`src/rtl/alu_pkg.sv`:
```
// alu_pkg: opcodes shared with the ALU select logic and the overflow interrupt FSM encoding.
package alu_pkg;
    localparam logic [2:0] OP_ADD = 3'b000;
    localparam logic [2:0] OP_SUB = 3'b001;
    typedef enum logic [1:0] {
        IRQ_IDLE = 2'd0,
        IRQ_REQ  = 2'd1,
        IRQ_ACK  = 2'd2
    } irq_state_t;
endpackage

```
`src/rtl/sat_counter.sv`:
```
// sat_counter: saturating up-counter; a clear that coincides with an increment loads 1.
module sat_counter #(
    parameter int W = 4
) (
    input  logic         Clk,
    input  logic         Reset,
    input  logic         Clr,
    input  logic         Inc,
    output logic [W-1:0] Count
);
    logic [W-1:0] r_count;
    always_ff @(posedge Clk)
        if (Reset)
            r_count <= '0;
        else if (Clr)
            r_count <= W'(Inc);
        else if (Inc && r_count != '1)
            r_count <= r_count + 1'b1;
    assign Count = r_count;
endmodule

```
`src/rtl/alu_overflow_monitor.sv`:
```
// alu_overflow_monitor: registers Z/N/V status after the ALU, tracks sticky overflow,
// counts overflow events and raises a four-phase overflow interrupt.
module alu_overflow_monitor
    import alu_pkg::*;
#(
    parameter int WIDTH = 8,
    parameter int CNT_W = 4
) (
    input  logic             Clk,
    input  logic             Reset,
    input  logic             Valid,
    input  logic [2:0]       Sel,
    input  logic             Overflow,
    input  logic [WIDTH-1:0] Result,
    input  logic             IrqEn,
    input  logic             StatClr,
    input  logic             IrqAck,
    output logic             FlagZ,
    output logic             FlagN,
    output logic             FlagV,
    output logic             StickyV,
    output logic [CNT_W-1:0] OvfCount,
    output logic             Irq,
    output logic             Missed
);
    logic       w_ovf_evt, w_miss_evt;
    logic       r_z, r_n, r_v, r_sticky, r_missed;
    irq_state_t r_state, w_next;
    assign w_ovf_evt  = Valid & Overflow & (Sel == OP_ADD | Sel == OP_SUB);
    assign w_miss_evt = w_ovf_evt & (r_state != IRQ_IDLE);
    always_ff @(posedge Clk)
        if (Reset) begin
            r_z <= 1'b0;
            r_n <= 1'b0;
            r_v <= 1'b0;
        end else if (Valid) begin
            r_z <= Result == '0;
            r_n <= Result[WIDTH-1];
            r_v <= w_ovf_evt;
        end
    // A new event in the clear cycle survives the clear.
    always_ff @(posedge Clk)
        if (Reset) begin
            r_sticky <= 1'b0;
            r_missed <= 1'b0;
        end else begin
            r_sticky <= w_ovf_evt | (r_sticky & ~StatClr);
            r_missed <= w_miss_evt | (r_missed & ~StatClr);
        end
    sat_counter #(.W(CNT_W)) u_cnt (
        .Clk  (Clk),
        .Reset(Reset),
        .Clr  (StatClr),
        .Inc  (w_ovf_evt),
        .Count(OvfCount)
    );
    always_ff @(posedge Clk)
        if (Reset)
            r_state <= IRQ_IDLE;
        else
            r_state <= w_next;
    always_comb begin
        w_next = r_state;
        case (r_state)
            IRQ_IDLE: w_next = (w_ovf_evt & IrqEn) ? IRQ_REQ : IRQ_IDLE;
            IRQ_REQ:  w_next = IrqAck ? IRQ_ACK : IRQ_REQ;
            IRQ_ACK:  w_next = IrqAck ? IRQ_ACK : IRQ_IDLE;
            default:  w_next = IRQ_IDLE;
        endcase
    end
    always_comb begin
        Irq = r_state == IRQ_REQ;
    end
    assign FlagZ   = r_z;
    assign FlagN   = r_n;
    assign FlagV   = r_v;
    assign StickyV = r_sticky;
    assign Missed  = r_missed;
endmodule

```
`config.mk`:
```
export PLATFORM = ihp-sg13g2
export DESIGN_NAME = alu_overflow_monitor
export DESIGN_NICKNAME = d
export VERILOG_FILES = /design/src/rtl/alu_pkg.sv /design/src/rtl/sat_counter.sv /design/src/rtl/alu_overflow_monitor.sv
export SDC_FILE = /design/constraint.sdc
export NUM_CORES = 1
export LEC_CHECK = 0
export ABC_CLOCK_PERIOD_IN_PS = 800
export BUFFER_PORTS_ARGS = -buffer_cell sg13g2_buf_2
export CORE_AREA = 22 22 85 88
export CTS_BUF_LIST = sg13g2_buf_4
export DETAILED_ROUTE_END_ITERATION = 16
export DIE_AREA = 0 0 107 110
export MAX_ROUTING_LAYER = Metal4
export PLACE_DENSITY = 0.57
export SLEW_MARGIN = 40
export SYNTH_ARGS = -nofsm -noshare
export SYNTH_HDL_FRONTEND = slang
export SYNTH_SLANG_ARGS = --single-unit
```
`constraint.sdc`:
```
create_clock -name Clk -period 0.8 [get_ports Clk]
set_input_delay 0.2 -clock Clk [delete_from_list [all_inputs] [get_ports Clk]]
set_output_delay 0.2 -clock Clk [all_outputs]
set_load 0.005 [all_outputs]
```
* After elaboration in Yosys (flattened, before gate mapping)
Cells that the tools add are included.
W data, S select, Z words.
** Storage, ports and cells
- Bits in registers :: 11
- Bits of input ports :: 18
- Output and inout port bits :: 10
- Logic and storage cells :: 36
** Operators by class
- Add/sub/neg operators :: 1
- Equal/unequal tests :: 4
- Multiplexer cells :: 6
- Bitwise gates (word level) :: 10
- Reduce and logical (&&, ||, !) cells :: 7
** Operators with widths (count)
- $logic_not A8 Y1 :: 1
- $and A1 B1 Y1 :: 6
- $pmux W2 S3 :: 1
- $add A4 B1 Y4 const B :: 1
- $mux W2 :: 2
- $ne A4 B4 Y1 const B :: 1
- $reduce_bool A2 Y1 :: 2
- $eq A3 B1 Y1 const B :: 1
- $logic_not A3 Y1 :: 1
- $mux W1 :: 3
- $or A1 B1 Y1 :: 3
- $eq A2 B1 Y1 const B :: 1
- $eq A2 B2 Y1 const B :: 1
- $logic_not A2 Y1 :: 1
- $reduce_or A2 Y1 :: 1
- $logic_and A1 B1 Y1 :: 1
- $not A1 Y1 :: 1

* Logic depth before layout (Yosys ltp)
- Word-level depth :: 6
- Depth in mapped cells :: 3

* Modules after synthesis
From an unflattened synthesis, not the netlist that was laid out.
** Second synthesis, totals
- Cell total of the unflattened synthesis :: 58
- Area, all modules :: 1012.4 µm²
** Modules (own cells, without submodules)
- alu_overflow_monitor :: times used 1, cells each 37, area each 624.2 µm², sequential area each 342.9 µm²
- sat_counter :: times used 1, cells each 21, area each 388.3 µm², sequential area each 196.0 µm²

* Worst setup path before layout
OpenSTA, ideal clock, no wires.
- Path type :: input -> register
- Start point :: in Overflow
- End point :: reg u_cnt.r_count[2] (netlist: u_cnt.Count[2])
- Data arrival time :: 635 ps
- Setup slack :: 47 ps
- Stages on the path :: 3
- Path buffers :: 0
- Cells stage by stage :: nor2b_2 nand4_1 mux2_1
** Between the ends
- Longest elaborated chain between the ends :: 3
** RTL lines
- from (decl) :: RTL line alu_overflow_monitor.sv:13 : input logic Overflow,
- $and A1 B1 Y1 (2 in series) :: RTL line alu_overflow_monitor.sv:29 : assign w_ovf_evt = Valid & Overflow & (Sel == OP_ADD | Sel == OP_SUB);
- $logic_and A1 B1 Y1 :: RTL line sat_counter.sv:17 : else if (Inc && r_count != '1)
- to (signal assigned) :: RTL line sat_counter.sv:16 : r_count <= W'(Inc);
- to (signal assigned) :: RTL line sat_counter.sv:18 : r_count <= r_count + 1'b1;
- to (decl) :: RTL line sat_counter.sv:11 : logic [W-1:0] r_count;
No other way between the ends.
A chain may end at the register's enable or synchronous reset.

* Worst setup path in the final report
- Start point :: reg r_state[0]
- End point :: out Irq
** Between the ends
- Longest elaborated chain between the ends :: 1
** RTL lines
- from (decl) :: RTL line alu_overflow_monitor.sv:28 : irq_state_t r_state, w_next;
- from (signal assigned) :: RTL line alu_overflow_monitor.sv:61 : r_state <= w_next;
- $eq A2 B1 Y1 :: RTL line alu_overflow_monitor.sv:72 : Irq = r_state == IRQ_REQ;
- to (decl) :: RTL line alu_overflow_monitor.sv:23 : output logic Irq,
No other way between the ends.

==> reports/qor.txt <==
Peak VDD IR - 2.52 mV
Top cell type's share of synthesized area - 53.6%
Gr ovfl total - 0
Final wirelength - 2.19 mm
Ant. Diodes - 0
Max-fanout violation count - 0
Final hold vios - 0
Final #Nets - 128
Worst slew pin tran - 0.137 ns
Vias in the first global route - 528
Final Setup Violations - 0
Mapped cell area - 0.00101 mm^2
CP Class - register to output pin
RSZ-0062 raised after global routing - false
Tapcell Cnt - 0
Final Max Slew Viols - 0
WP data required - 0.60 ns
Share of cells above drive strength 1 - 31.2%
DR iter-0 viols - 14
DRC viols - 0
Largest net degree at the start of global routing - 8
Mapped Cells - 61
Max Root-Sink Buffers - 2
Layout Cells excl Fill - 109
WL/cell - 20.1 um
CTS tree - built
Io pins - 28
Design Area, Final - 0.00143 mm^2
Total clock buffers created by CTS - 3
Synth warnings - 1
GRT Util Overall - 3.77%
Max-cap violations - 0
Startpoint Class - register
Die width - 107 um
Sequential element share of the synthesized area - 53.6%
Core Footprint - 0.00404 mm^2
Routed Antenna Nets - 0
DR pass1 iterations - 4
CTS sink count - 11
Worst setup EP type - output pin
Data arrival time of the critical path - 0.55 ns
Area after DPL - 0.00137 mm^2
Area Overhead vs Synth - 41.9%
Outcome - finished clean
Part of the cycle the worst path needs - 93.9%
DR vias - 495
Row count - 17
Leak Pwr - 169 nW
Die H - 110 um
Fmax - 1330 MHz
Crit path max fanout - 3
Initial core utilization - 24.9%
Worst-Skew Late Latency - 0.17 ns
Antenna violations before repair - 0
Buffers on Ports - 26
H-tree depth - 1
DP Cell Count - 104
Synth cell types - 18
Largest area contributor in the netlist - dfrbpq_1
Gpl congestion - 0.577
Worst-path clk slew - 0.04 ns
Synth area leaders - dfrbpq_1 (54%), a21oi_1 (9.0%), nand2b_1 (4.5%)
CTS Root Cell - buf_4
Min-Delay Path Class - input pin to register
Syn Area/Cell - 16.5 um^2
First-pass GRT wire length - 3.28 mm
Worst slew margin - 94.6%
P per Cell Area - 763 mW/mm^2
Layout Skew - 0.000100 ns
DP HPWL - 1.89 mm
Seq cells post-synth - 11
Vias/cell - 4.54
Min Tclk post-route - 0.751 ns
Die area - 0.0118 mm^2
[state kept, by name, indices dropped and copies added, names as in the netlist]
signal / count
StickyV: 1
FlagN: 1
u_cnt.Count: 4
FlagV: 1
Missed: 1
FlagZ: 1
r_state: 2
[critical path, cell delays in order (launching register included)]
cell and delay, ns:
dfrbpq_2 0.19, inv_1 0.04, nor2_1 0.06, buf_2 0.08
[cell families after synthesis]
family | after synthesis | synth area share (%)
multiplexers | 2 | 3.61
other | 1 | 0.722
AO/OA/AOI/OAI | 10 | 9.03
XOR/XNOR | 1 | 1.44
AND/OR/NAND/NOR | 31 | 28.9
flip-flops | 11 | 53.6
buffers and inverters | 5 | 2.71
[metal layers]
metal / routed length [um] / GRT usage [%] / vias to the layer above
Metal5: 0 / - / -
Metal1: - / - / 305
Metal3: 735 / 3.73 / 2
Metal4: 1 / 0 / 0
Metal2: 1460 / 7.60 / 188
[where the power goes]
group          switching (mW)  internal [mW]  total (mW)
clock network           0.113          0.141       0.255
registers             0.00264          0.751       0.754
logic                  0.0363         0.0435      0.0798
total                   0.152          0.936        1.09
[cells in the mapped netlist]
cell type / number
dfrbpq_1: 11
a21oi_1: 10
inv_1: 5
nand2b_1: 5
nand2_1: 4
nand3_1: 4
nand4_1: 3
nor2_1: 3
or2_1: 3
mux2_1: 2
nor2b_2: 2
nor3_1: 2
nor4_1: 2
and2_1: 1
and4_1: 1
nor2b_1: 1
tiehi: 1
xnor2_1: 1
[path summary, 6_finish.rpt]
path	start	to	slack, ns	depth (start not counted)
hold / removal	IrqAck	r_state[1]	0.20	3
setup reg to reg	u_cnt.Count[0]	u_cnt.Count[0]	0.11	3
setup / recovery	r_state[0]	Irq	0.05	3
hold reg to reg	FlagZ	FlagZ	0.30	2
[metrics by stage]
stage	TNS, ns	hold WS [ns]	power, mW	setup WS, ns	util, %
2_1_floorplan	0	0.253	0.792	0.0465	-
3_3_place_gp	-0.0478	0.290	0.841	-0.0221	33.9
3_5_place_dp	-0.0832	0.293	0.842	-0.0261	33.9
4_1_cts	0	0.194	1.10	0.0199	35.1
5_1_grt	0	0.195	1.13	0.0112	35.3
6_report	0	0.200	1.09	0.0486	35.3
[cells in the final DEF, fill, tap and decap left out, types with 4 or more instances in the layout]
cell type  instances
nand3_1            4
buf_2             28
a21oi_1           10
nand2b_1           5
inv_1              6
nand2_1            4
dfrbpq_1          10
tiehi             11
buf_1              6
[layout make-up]
cell class                      instances  area [um^2]
Multi-Input combinational cell         44          432
Clock buffer                            3         43.5
Fill cell                             268         2610
Clock inverter                          1         5.44
Tie cell                               11         79.8
Timing Repair Buffer                   34          298
Inverter                                5         27.2
Sequential cell                        11          541
[repair_timing]
action	in CTS	in global routing
setup buffers	0	1
resized for setup	1	0
pin swaps	0	0
endpoints found under the setup margin	1	1
hold buffers	0	0
Note: power is estimated with default switching activity, not from simulation.
